## src/rtl/cpu_io_port_if.sv

```systemverilog
// rtl/cpu_io_port_if.sv - CPU start/capture and host drain signal bundle for cpu_io_port.
interface cpu_io_port_if #(
  parameter int WIDTH = 32,
  parameter int DEPTH = 8
);
  logic                    startIO;
  logic                    outFlag;
  logic [WIDTH-1:0]        out;
  logic                    start_req;
  logic                    stop_req;
  logic                    host_valid;
  logic                    host_ready;
  logic [WIDTH-1:0]        host_data;
  logic [$clog2(DEPTH):0]  count;
  logic                    overflow;
  logic                    busy;
  logic                    host_parity;

  modport master (
    output startIO,
    input  outFlag,
    input  out,
    input  start_req,
    input  stop_req,
    output host_valid,
    input  host_ready,
    output host_data,
    output count,
    output overflow,
    output busy,
    output host_parity
  );

  modport slave (
    input  startIO,
    output outFlag,
    output out,
    output start_req,
    output stop_req,
    input  host_valid,
    output host_ready,
    input  host_data,
    input  count,
    input  overflow,
    input  busy,
    input  host_parity
  );
endinterface

```

## src/rtl/cpu_io_port.sv

```systemverilog
// rtl/cpu_io_port.sv - CPU start-pulse sequencer with output-capture FIFO drained by the host.
// Optional CPU_IO_PORT_PARITY_EN keeps a parity bit per FIFO entry and drives host_parity.
module cpu_io_port #(
  parameter int WIDTH        = 32,
  parameter int DEPTH        = 8,
  parameter int START_CYCLES = 4
) (
  input  logic          clock,
  input  logic          reset,
  cpu_io_port_if.master bus
);
  localparam int PW  = $clog2(DEPTH);
  localparam int CW  = PW + 1;
  localparam int PCW = $clog2(START_CYCLES + 1);

  typedef enum logic [1:0] {IDLE, START, RUN} state_t;

  state_t           r_state;
  state_t           w_state_next;
  logic [PCW-1:0]   r_pulse;
  logic [PCW-1:0]   w_pulse_next;
  logic             w_clr_ovf;

  logic [WIDTH-1:0] r_mem [DEPTH];
  logic [PW-1:0]    r_wptr;
  logic [PW-1:0]    r_rptr;
  logic [PW-1:0]    w_rptr_next;
  logic [CW-1:0]    r_count;
  logic [WIDTH-1:0] r_head;
  logic             r_overflow;
  logic             w_full;
  logic             w_empty;
  logic             w_pop;
  logic             w_push;
  logic             w_drop;
  logic             w_head_from_rd;
  logic             w_head_from_in;

  always_ff @(posedge clock or negedge reset) begin
    if (!reset) begin
      r_state <= IDLE;
      r_pulse <= '0;
    end else begin
      r_state <= w_state_next;
      r_pulse <= w_pulse_next;
    end
  end

  always_comb begin
    w_state_next = r_state;
    w_pulse_next = r_pulse;
    w_clr_ovf    = 1'b0;
    case (r_state)
      IDLE: begin
        if (bus.start_req) begin
          w_state_next = START;
          w_pulse_next = PCW'(START_CYCLES);
          w_clr_ovf    = 1'b1;
        end
      end
      START: begin
        if (r_pulse <= PCW'(1)) begin
          w_state_next = RUN;
          w_pulse_next = '0;
        end else begin
          w_pulse_next = r_pulse - PCW'(1);
        end
      end
      RUN: begin
        if (bus.stop_req) w_state_next = IDLE;
      end
      default: w_state_next = IDLE;
    endcase
  end

  assign bus.startIO = (r_state == START);
  assign bus.busy    = (r_state != IDLE);

  assign w_full      = (r_count == CW'(DEPTH));
  assign w_empty     = (r_count == '0);
  assign w_pop       = !w_empty && bus.host_ready;
  assign w_push      = (r_state == RUN) && bus.outFlag && (!w_full || w_pop);
  assign w_drop      = (r_state == RUN) && bus.outFlag && w_full && !w_pop;
  assign w_rptr_next = r_rptr + PW'(1);

  // Head register refills from the next stored entry on a pop, or takes the incoming
  // word directly when the FIFO is (or is becoming) empty.
  assign w_head_from_rd = w_pop && (r_count > CW'(1));
  assign w_head_from_in = w_push && (w_empty || (w_pop && (r_count == CW'(1))));

  always_ff @(posedge clock) begin
    if (w_push) r_mem[r_wptr] <= bus.out;
  end

  always_ff @(posedge clock or negedge reset) begin
    if (!reset) begin
      r_wptr     <= '0;
      r_rptr     <= '0;
      r_count    <= '0;
      r_head     <= '0;
      r_overflow <= 1'b0;
    end else begin
      if (w_push) r_wptr <= r_wptr + PW'(1);
      if (w_pop)  r_rptr <= w_rptr_next;
      if (w_push && !w_pop)      r_count <= r_count + CW'(1);
      else if (!w_push && w_pop) r_count <= r_count - CW'(1);
      if (w_head_from_rd)      r_head <= r_mem[w_rptr_next];
      else if (w_head_from_in) r_head <= bus.out;
      if (w_clr_ovf)   r_overflow <= 1'b0;
      else if (w_drop) r_overflow <= 1'b1;
    end
  end

  assign bus.host_valid = !w_empty;
  assign bus.host_data  = r_head;
  assign bus.count      = r_count;
  assign bus.overflow   = r_overflow;

`ifdef CPU_IO_PORT_PARITY_EN
  logic r_pmem [DEPTH];
  logic r_head_par;

  always_ff @(posedge clock) begin
    if (w_push) r_pmem[r_wptr] <= ^bus.out;
  end

  always_ff @(posedge clock or negedge reset) begin
    if (!reset) begin
      r_head_par <= 1'b0;
    end else if (w_head_from_rd) begin
      r_head_par <= r_pmem[w_rptr_next];
    end else if (w_head_from_in) begin
      r_head_par <= ^bus.out;
    end
  end

  assign bus.host_parity = r_head_par;
`else
  assign bus.host_parity = 1'b0;
`endif
endmodule

```

## src/flat_wrapper.sv

```systemverilog
// flat-port wrapper written by rule: the top's interface ports become plain ports
module cpu_io_port_flat 
#(
  parameter int WIDTH        = 32,
  parameter int DEPTH        = 8,
  parameter int START_CYCLES = 4
)
  (clock, reset, bus_startIO, bus_outFlag, bus_out, bus_start_req, bus_stop_req, bus_host_valid, bus_host_ready, bus_host_data, bus_count, bus_overflow, bus_busy, bus_host_parity);
  cpu_io_port_if #(.WIDTH(WIDTH), .DEPTH(DEPTH)) bus_i ();
  input  logic clock;
  input  logic reset;
  output wire logic [$bits(bus_i.startIO)-1:0] bus_startIO;
  input wire logic [$bits(bus_i.outFlag)-1:0] bus_outFlag;
  input wire logic [$bits(bus_i.out)-1:0] bus_out;
  input wire logic [$bits(bus_i.start_req)-1:0] bus_start_req;
  input wire logic [$bits(bus_i.stop_req)-1:0] bus_stop_req;
  output wire logic [$bits(bus_i.host_valid)-1:0] bus_host_valid;
  input wire logic [$bits(bus_i.host_ready)-1:0] bus_host_ready;
  output wire logic [$bits(bus_i.host_data)-1:0] bus_host_data;
  output wire logic [$bits(bus_i.count)-1:0] bus_count;
  output wire logic [$bits(bus_i.overflow)-1:0] bus_overflow;
  output wire logic [$bits(bus_i.busy)-1:0] bus_busy;
  output wire logic [$bits(bus_i.host_parity)-1:0] bus_host_parity;
  assign bus_startIO = bus_i.startIO;
  assign bus_i.outFlag = bus_outFlag;
  assign bus_i.out = bus_out;
  assign bus_i.start_req = bus_start_req;
  assign bus_i.stop_req = bus_stop_req;
  assign bus_host_valid = bus_i.host_valid;
  assign bus_i.host_ready = bus_host_ready;
  assign bus_host_data = bus_i.host_data;
  assign bus_count = bus_i.count;
  assign bus_overflow = bus_i.overflow;
  assign bus_busy = bus_i.busy;
  assign bus_host_parity = bus_i.host_parity;
  cpu_io_port #(.WIDTH(WIDTH), .DEPTH(DEPTH), .START_CYCLES(START_CYCLES)) u_core (.clock(clock), .reset(reset), .bus(bus_i));
endmodule
```

## config.mk

```make
export PLATFORM = asap7
export DESIGN_NAME = cpu_io_port_flat
export DESIGN_NICKNAME = d
export VERILOG_FILES = /design/src/rtl/cpu_io_port_if.sv /design/src/rtl/cpu_io_port.sv /design/src/flat_wrapper.sv
export SDC_FILE = /design/constraint.sdc
export NUM_CORES = 1
export LEC_CHECK = 0
export BUFFER_PORTS_ARGS = -buffer_cell BUFx4_ASAP7_75t_R
export CORE_MARGIN = 3
export CORE_UTILIZATION = 60
export CORNER = BC
export CTS_CLUSTER_DIAMETER = 5
export DETAILED_ROUTE_END_ITERATION = 10
export PLACE_DENSITY_LB_ADDON = 0.12
export SLEW_MARGIN = 20
export SYNTH_ARGS = -nofsm -noshare
export SYNTH_HDL_FRONTEND = slang
export SYNTH_SLANG_ARGS = --single-unit
```

## constraint.sdc

```tcl
# times in ps, capacitances in fF
create_clock -name clock -period 240 [get_ports clock]
set_input_delay 36 -clock clock [delete_from_list [all_inputs] [get_ports clock]]
set_output_delay 36 -clock clock [all_outputs]
set_load 10 [all_outputs]
```

==> results of run 1 <==
## synthesized netlist by cell type, drive strengths merged, types with 2 or more instances
cell / count / area share (%)
NAND2: 230 / 9.9
AOI22: 32 / 2.3
AND2: 11 / 0.48
AND4: 2 / 0.10
OA21: 261 / 13
OR2: 93 / 4.0
OA22: 2 / 0.14
DFFHQN: 256 / 37
BUF: 141 / 7.6
AO21: 101 / 4.4
INV: 50 / 1.1
AO221: 35 / 2.5
DFFASRHQN: 48 / 9.0
AND5: 2 / 0.20
OA211: 3 / 0.17
OR5: 7 / 0.40
OAI22: 2 / 0.14
NOR2: 34 / 1.5
AOI21: 32 / 1.8
OR4: 2 / 0.10
OR3: 5 / 0.22
OAI21: 7 / 0.40
AO222: 28 / 2.4
XNOR2: 6 / 0.48
AND3: 5 / 0.22
## state kept, by name (all words and copies together), names as in the netlist
signal	count
u_core.bus.count	4
u_core.bus.host_data	32
u_core.bus.overflow	1
u_core.r_mem	256
u_core.r_pulse	3
u_core.r_rptr	3
u_core.r_state	2
u_core.r_wptr	3
## metrics by stage
| stage | cells | worst slack (ps) | total power [mW] | utilization (%) | cell area [sq um] |
|---|---|---|---|---|---|
| 4_1_cts | 1707 | 3.71 | 10.8 | 67.6 | 224 |
| 5_1_grt | 1718 | 1.53 | 11.1 | 67.9 | 225 |
| 2_1_floorplan | 1447 | 21.2 | 8.20 | - | 204 |
| 6_report | 1718 | 7.38 | 10.8 | 67.9 | 225 |
| 3_5_place_dp | 1585 | 10.6 | 8.86 | 63.0 | 208 |
| 3_3_place_gp | 1585 | 12.2 | 8.83 | 63.0 | 208 |
## critical path, delay by kind of cell, from the launching register on
family                 cells  cell delay, ps
DFF                        1              48
and+or+nand+nor            3             105
AOI/OAI and AO/OA          1              18
buffers and inverters      2              26
## routing by layer
| metal | track usage [%] | part of all wire, % | vias up |
|---|---|---|---|
| M3 | 15.9 | 47 | 622 |
| M7 | 0 | 0 | - |
| M2 | 19.0 | 40 | 7267 |
| M5 | 1.74 | 3.1 | 0 |
| M4 | 2.09 | 9.5 | 100 |
| M6 | 0 | 0 | 0 |
| M1 | - | - | 5041 |
## cell families after synthesis
logic type / share of synthesized area (%)
other: 0.0432
buffers and inverters: 8.74
and+or+nand+nor: 17.2
xor gates and xnor gates: 0.555
AOI/OAI and AO/OA: 27.5
DFF: 45.9
## path summary, 6_finish.rpt
check | from | end | slack [ps]
worst max-delay path | u_core.r_state[0]$_DFFE_PN0P_ | u_core.r_mem[2][12]$_DFFE_PP_ | 7
worst min-delay path | bus_out[12] | u_core.bus.host_data[12]$_DFFE_PN0P_ | 3
worst max register to register | u_core.r_state[0]$_DFFE_PN0P_ | u_core.r_mem[2][12]$_DFFE_PP_ | 7
worst min register to register | u_core.bus.host_data[16]$_DFFE_PN0P_ | u_core.bus.host_data[16]$_DFFE_PN0P_ | 39
max in group asynchronous | reset | u_core.bus.host_data[1]$_DFFE_PN0P_ | 164
min in group asynchronous | reset | u_core.bus.host_data[26]$_DFFE_PN0P_ | 8
## repair_timing
action | CTS | global route
pin swaps | 0 | 0
setup buffers | 1 | 2
endpoints found under the setup margin | 1 | 1
endpoints found under the hold margin | 343 | 10
hold buffers | 50 | 9
## final cells by class
type | instances | area (sq um)
tie cells | 49 | 2.14
clock buffers | 67 | 11.2
repair buffers | 207 | 19.8
clock inverters | 4 | 0.569
inverters | 50 | 2.25
flip-flops and latches | 304 | 92.8
fillers | 1700 | 106
multi-input cells | 903 | 92.1
well taps | 134 | 3.91
## power groups by stage
stage	logic, mW	registers (mW)	clock network (mW)
final	4.56	4.28	1.95
after global routing	4.75	4.34	2.02
after floorplan	3.93	4.26	0
after detailed placement	4.51	4.34	0
after CTS	4.55	4.29	1.96
after global placement	4.49	4.34	0
==> flow_summary.json, run 1 <==
{
  "ys_warn_count": 1,
  "synth_seq_cells": 304,
  "cp_slowest_stage_delay_ps": 49,
  "p_sw_share_pct": 32.3,
  "rows": 67,
  "avgSynthCellArea_sq_um": 0.145,
  "drtIter0Drc": 266,
  "worst_pin_slew_ps": 108,
  "power_frac_seq_pct": 39.7,
  "skew_ps": 5.26,
  "synth_ff_type": "DFFHQNx1",
  "dr_wl_m4_um": 380,
  "path_class": "flop to flop",
  "min_period_ps": 233,
  "relSlewSlack_pct": 66.3,
  "pwr-share-clk_pct": 18.0,
  "core_sq_um": 331,
  "drtPass1Iterations": 4,
  "grt_setup_unrepaired": "no",
  "via_per_inst": 7.58,
  "dieWidth_um": 24.4,
  "grt_pass1_wl_um": 6260,
  "critPathSlowestCell": "OR5x2",
  "dieHeight_um": 24.4,
  "clkTransAtPathRegs_ps": 13,
  "status": "completed",
  "yosysSeqAreaShare_pct": 45.9,
  "clockBufferDepth": 3,
  "reg2reg_depth": 6,
  "clk_latency_ps": 71,
  "grt_max_degree": 36,
  "wire_per_inst_um": 2.34,
  "p_leak_nw": 140,
  "hold_depth": 4,
  "startpoint_type": "flop",
  "holdWs_ps": 3.07,
  "cts_buffers": 40,
  "cp-end-kind": "flop",
  "drc_errors": 0,
  "grt_usage_pct": 7.98,
  "cts_root_buf": "BUFx4",
  "hpwl_um": 2590,
  "routed_wl_um": 4020,
  "p_int_mw": 7.30,
  "power_switching_mw": 3.49,
  "arrival_ps": 293,
  "final.period_utilization_pct": 96.9,
  "slew_viol_final": 0,
  "m3WireLength_um": 1900,
  "report.final.setup_viol": 0,
  "hold_viol": 0,
  "start_util_pct": 61.1,
  "num-nets-final": 1593,
  "p_comb_share_pct": 42.3,
  "ctsResizeCount": 0,
  "peakVddDrop_mv": 13.0,
  "via_count": 13000,
  "cts.sinks": 304,
  "required_ps": 300,
  "drive_above_1_share_pct": 44.0,
  "tns_ps": 0,
  "htreeDepth": 2,
  "io_buffer_count": 77,
  "cts_tree": "built",
  "async_flop_share_pct": 15.8,
  "cp_cell_sequence": "INVx3 > OR3x1 > OR5x2 > BUFx6f > NAND2x1 > OA21x2",
  "syn_inst": 1400,
  "gp_congestion": 0.538,
  "crit_path_max_fanout": 30,
  "grt-ovfl-total": 0,
  "cap_violations": 0,
  "boundaryPins": 79,
  "diodes": 0,
  "wl_m2_um": 1610,
  "power_density_nw_per_um2": 48000,
  "syn_area_sq_um": 202,
  "timing.fmax_mhz": 4300,
  "hold_path.class": "input pin to flop",
  "final_common_cell": "OA21x2",
  "die_area_sq_um": 594,
  "drtAntennaViolNets": 0,
  "final_cell_mix": "OA21x2, DFFHQNx1, NAND2x1, AO21x1, OR2x2",
  "grt_pass1_vias": 11800,
  "synth.distinct_cells": 39,
  "layout-area-overhead-vs-synth_pct": 11.1
}
No activity file was read; power rests on OpenSTA's default activity.
==> inputs of run 2 (changes only) <==
- MAX_ROUTING_LAYER: not set -> M5
==> flow_summary.json, run 2 (synthesis gave the netlist of run 1 again) <==
{
  "peakVddDrop_mv": 13.7,
  "die_area_sq_um": 594,
  "final_common_cell": "OA21x2",
  "wire_per_inst_um": 2.30,
  "min_period_ps": 238,
  "start_util_pct": 61.1,
  "htreeDepth": 2,
  "slew_viol_final": 0,
  "timing.fmax_mhz": 4190,
  "cp_slowest_stage_delay_ps": 45,
  "drc_errors": 0,
  "grt_usage_pct": 10.5,
  "fillCellCount": 1701,
  "grt-ovfl-total": 0,
  "num-nets-final": 1622,
  "via_count": 13200,
  "hold_viol": 0,
  "utilization_pct": 68.7,
  "hold_path.class": "input pin to flop",
  "holdWs_ps": 2.57,
  "p_leak_nw": 141,
  "cts_buffers": 42,
  "grt_pass1_wl_um": 6310,
  "clkTransAtPathRegs_ps": 12,
  "status": "completed",
  "crit_path_max_fanout": 26,
  "cp_cell_sequence": "BUFx3 > BUFx3 > NAND3x1 > NAND2x2 > BUFx6f > AO21x1 > AO221x1 > AOI22x1",
  "layout-area-overhead-vs-synth_pct": 12.4,
  "io_buffer_count": 77,
  "relSlewSlack_pct": 62.5,
  "cts.sinks": 304,
  "cap_violations": 0,
  "clockBufferDepth": 3,
  "crit_top_cell": "BUFx3",
  "dieWidth_um": 24.4,
  "routed_wl_um": 4030,
  "boundaryPins": 79,
  "setup_slack_ps": 1.62,
  "worst_pin_slew_ps": 120,
  "via_per_inst": 7.53,
  "arrival_ps": 293,
  "crit_family": "compound AO/OA/AOI/OAI gates",
  "cts_root_buf": "BUFx4",
  "grt_max_degree": 36,
  "drive_above_1_share_pct": 45.2,
  "skew_ps": 4.70,
  "final.period_utilization_pct": 99.3,
  "grt_setup_unrepaired": "no",
  "required_ps": 294,
  "startpoint_type": "flop",
  "worst-path-buf-inv": 3,
  "pre_cts_ws_ps": 8.51,
  "clk_latency_ps": 72,
  "place_inst": 1583,
  "cp-end-kind": "flop",
  "gp_congestion": 0.570,
  "report.final.setup_viol": 0,
  "cts_tree": "built",
  "drtIter0Drc": 282,
  "critPathSlowestCell": "DFFASRHQNx1",
  "core_sq_um": 331,
  "instances_no_fill": 1750,
  "power_density_nw_per_um2": 48000,
  "drtAntennaViolNets": 0,
  "path_class": "flop to flop",
  "tns_ps": 0,
  "dieHeight_um": 24.4,
  "final_cell_mix": "OA21x2, DFFHQNx1, NAND2x1, AO21x1, BUFx2",
  "top_register": "u_core.r_mem",
  "largest_reg_flops": 256,
  "grt_pass1_vias": 11800,
  "drtPass1Iterations": 3,
  "diodes": 0,
  "rows": 67,
  "hpwl_um": 2540
}
-- run 2: timing repair --
item,CTS,global route
endpoints found under the setup margin,1,2
endpoints found under the hold margin,342,9
setup buffers,5,2
hold buffers,78,6
gates resized for setup,1,2
gates cloned,0,0
-- run 2: path summary, 6_finish.rpt --
kind | start | end | slack (ps) | depth (start not counted)
max | u_core.bus.count[3]$_DFFE_PN0P_ | u_core.bus.host_data[12]$_DFFE_PN0P_ | 2 | 8
min | bus_out[15] | u_core.r_mem[0][15]$_DFFE_PP_ | 3 | 3
max reg2reg | u_core.bus.count[3]$_DFFE_PN0P_ | u_core.bus.host_data[12]$_DFFE_PN0P_ | 2 | 8
min reg2reg | u_core.bus.host_data[10]$_DFFE_PN0P_ | u_core.bus.host_data[10]$_DFFE_PN0P_ | 38 | 1
max in group asynchronous | reset | u_core.bus.host_data[2]$_DFFE_PN0P_ | 160 | 5
min in group asynchronous | reset | u_core.r_rptr[0]$_DFFE_PN0P_ | 7 | 4
-- run 2: area by class of cell --
cell class	count	area [sq um]	share of cell area (%)
inverters	50	2.25	0.987
multi-input cells	903	92.2	40.5
well taps	134	3.91	1.72
flip-flops and latches	304	92.8	40.8
clock buffers	71	12.0	5.30
repair buffers	234	21.6	9.50
clock inverters	5	0.394	0.173
tie cells	49	2.14	0.943
-- run 2: power by group --
part | internal, mW | total [mW] | switching [mW]
Clock | 1.31 | 2.05 | 0.749
Combinational | 2.51 | 4.59 | 2.09
Sequential | 3.60 | 4.28 | 0.674
-- run 2: layer usage --
layer	wire, um	share of wire (%)	GRT usage (%)
M4	358	8.9	1.93
M3	1900	47	15.9
M5	117	2.9	1.68
M2	1660	41	19.5
M6	0	0	-
M7	0	0	-
-- run 2: through the flow --
stage               area (sq um)  total power, mW
detailed placement           208             8.85
finish                       227             10.9
global placement             208             8.83
floorplan                    204             8.20
CTS                          227             10.9
global route                 227             11.2
-- run 2: tightest hold or removal path, cell delays in order --
cell	delay [ps]
BUFx2	11
BUFx4	22
AO21x1	17
==> inputs of run 3 (changes only) <==
- CORE_UTILIZATION: 60 -> 50
==> flow_summary.json, run 3 (synthesis gave the netlist of run 1 again) <==
{
  "startpoint": "u_core.r_state[0]$_DFFE_PN0P_",
  "p_leak_nw": 141,
  "hpwl_um": 2670,
  "hold_viol": 0,
  "startpoint_type": "flop",
  "grt_pass1_wl_um": 6520,
  "p_comb_share_pct": 42.4,
  "cp_cell_sequence": "INVx3 > OR3x1 > OR5x2 > BUFx6f > NAND2x1 > OA21x2",
  "wire_per_inst_um": 2.44,
  "worst-path-buf-inv": 2,
  "reg2reg_depth": 6,
  "power_frac_seq_pct": 39.6,
  "power_switching_mw": 3.53,
  "grt_usage_pct": 9.64,
  "layout-area-overhead-vs-synth_pct": 12.0,
  "cts_root_buf": "BUFx4",
  "hold_end": "u_core.r_state[1]$_DFFE_PN0P_",
  "grt_setup_unrepaired": "no",
  "core_sq_um": 396,
  "worst_pin_slew_ps": 206,
  "report.final.setup_viol": 0,
  "hold_path.class": "input pin to flop",
  "path_class": "flop to flop",
  "hp-start": "bus_stop_req",
  "drtPass1Iterations": 4,
  "skew_ps": 5.94,
  "clockBufferDepth": 3,
  "timing.fmax_mhz": 4230,
  "start_util_pct": 51.1,
  "cts_buffers": 42,
  "required_ps": 305,
  "status": "completed",
  "relSlewSlack_pct": 35.5,
  "dieWidth_um": 26.1,
  "io_buffer_count": 77,
  "drtAntennaViolNets": 0,
  "peakVddDrop_mv": 11.5,
  "dieHeight_um": 26.1,
  "critPathSlowestCell": "OR5x2",
  "tns_ps": 0,
  "drtIter0Drc": 320,
  "wl_m2_um": 1810,
  "top_register": "u_core.r_mem",
  "cp.depth": 6,
  "gp_congestion": 0.586,
  "final_cell_mix": "OA21x2, DFFHQNx1, NAND2x1, AO21x1, OR2x2",
  "reg2reg_to": "u_core.r_mem[7][11]$_DFFE_PP_",
  "clk_latency_ps": 76,
  "p_int_mw": 7.31,
  "slew_viol_final": 0,
  "instances_no_fill": 1755,
  "pwr-share-clk_pct": 17.9,
  "rows": 73,
  "largest_reg_flops": 256,
  "num-nets-final": 1614,
  "grt_pass1_vias": 11800,
  "diodes": 0,
  "drc_errors": 0,
  "pre_cts_ws_ps": 5.36,
  "grt_max_degree": 49,
  "final_common_cell": "OA21x2",
  "hold_depth": 5,
  "via_count": 13200,
  "via_per_inst": 7.53,
  "final.period_utilization_pct": 98.6,
  "setup_slack_ps": 3.39,
  "htreeDepth": 2,
  "crit_family": "simple AND/OR/NAND/NOR gates",
  "rr_startpoint": "u_core.r_state[0]$_DFFE_PN0P_",
  "arrival_ps": 302,
  "grt-ovfl-total": 0,
  "crit_path_max_fanout": 27,
  "dr_wl_m4_um": 369,
  "cap_violations": 0,
  "p_sw_share_pct": 32.6,
  "min_period_ps": 237,
  "place_inst": 1595,
  "clkTransAtPathRegs_ps": 11,
  "die_area_sq_um": 682,
  "m3WireLength_um": 1980,
  "boundaryPins": 79,
  "power_density_nw_per_um2": 47800,
  "drive_above_1_share_pct": 44.9,
  "cp-end-kind": "flop",
  "r2r_slack_ps": 3,
  "routed_wl_um": 4290,
  "cp_slowest_stage_delay_ps": 51,
  "cts_tree": "built",
  "cts.sinks": 304
}
-- run 3: cell types whose count changed in the layout (fill, tap and decap cells not counted), sizes merged --
cell and change:
BUF -7
-- run 3: per-layer routing --
metal | up-vias | share of wire [%] | GRT usage, %
M7 | - | 0 | -
M4 | 118 | 8.6 | 2.26
M1 | 5086 | - | -
M2 | 7406 | 42 | 17.8
M3 | 600 | 46 | 14.2
M5 | 0 | 3.0 | 1.79
M6 | 0 | 0 | -
-- run 3: cell type report --
type | instances | area (sq um)
repair buffers | 226 | 21.3
clock inverters | 5 | 0.408
multi-input cells | 903 | 92.2
flip-flops and latches | 304 | 92.8
fillers | 2049 | 169
tie cells | 49 | 2.14
well taps | 146 | 4.26
inverters | 50 | 2.25
clock buffers | 72 | 11.3
-- run 3: repair_timing --
action / CTS / global route
gates cloned: 0 / 0
gates resized for setup: 2 / 1
endpoints found under the hold margin: 344 / 0
setup buffers: 3 / 8
setup endpoints to repair: 7 / 17
pin swaps: 1 / 0
hold buffers: 72 / 0
-- run 3: per-stage QoR --
| stage | utilization (%) | hold WS, ps | instance area [sq um] | power (mW) |
|---|---|---|---|---|
| after floorplan | - | 19.1 | 204 | 8.20 |
| after global placement | 52.7 | 38.3 | 209 | 8.86 |
| after detailed placement | 52.7 | 38.6 | 209 | 8.87 |
| after CTS | 57.1 | 1.08 | 226 | 10.8 |
| after global routing | 57.3 | 1.20 | 227 | 11.2 |
| final | 57.3 | 5.68 | 227 | 10.8 |
-- run 3: worst max-delay path by stage --
stage / to / slack, ps
2_1_floorplan: u_core.r_mem[3][10]$_DFFE_PP_ / 21
3_3_place_gp: u_core.bus.host_data[18]$_DFFE_PN0P_ / 8
3_5_place_dp: u_core.bus.host_data[25]$_DFFE_PN0P_ / 5
4_1_cts: bus_host_valid / 3
5_1_grt: bus_host_valid / 0.7
6_report: u_core.r_mem[7][11]$_DFFE_PP_ / 3
-- run 3: worst register-to-register path, delay by kind of cell, from the launching register on --
family                 cells  stage delay (ps)
and+or+nand+nor            3              130
DFF                        1               47
buffers and inverters      2               33
AOI/OAI and AO/OA          1               17
-- run 3: power groups by stage --
stage	clock, mW	combinational [mW]	sequential [mW]
floorplan	0	3.93	4.26
global placement	0	4.49	4.37
detailed placement	0	4.51	4.36
CTS	1.96	4.57	4.30
global route	2.03	4.79	4.35
finish	1.95	4.60	4.30
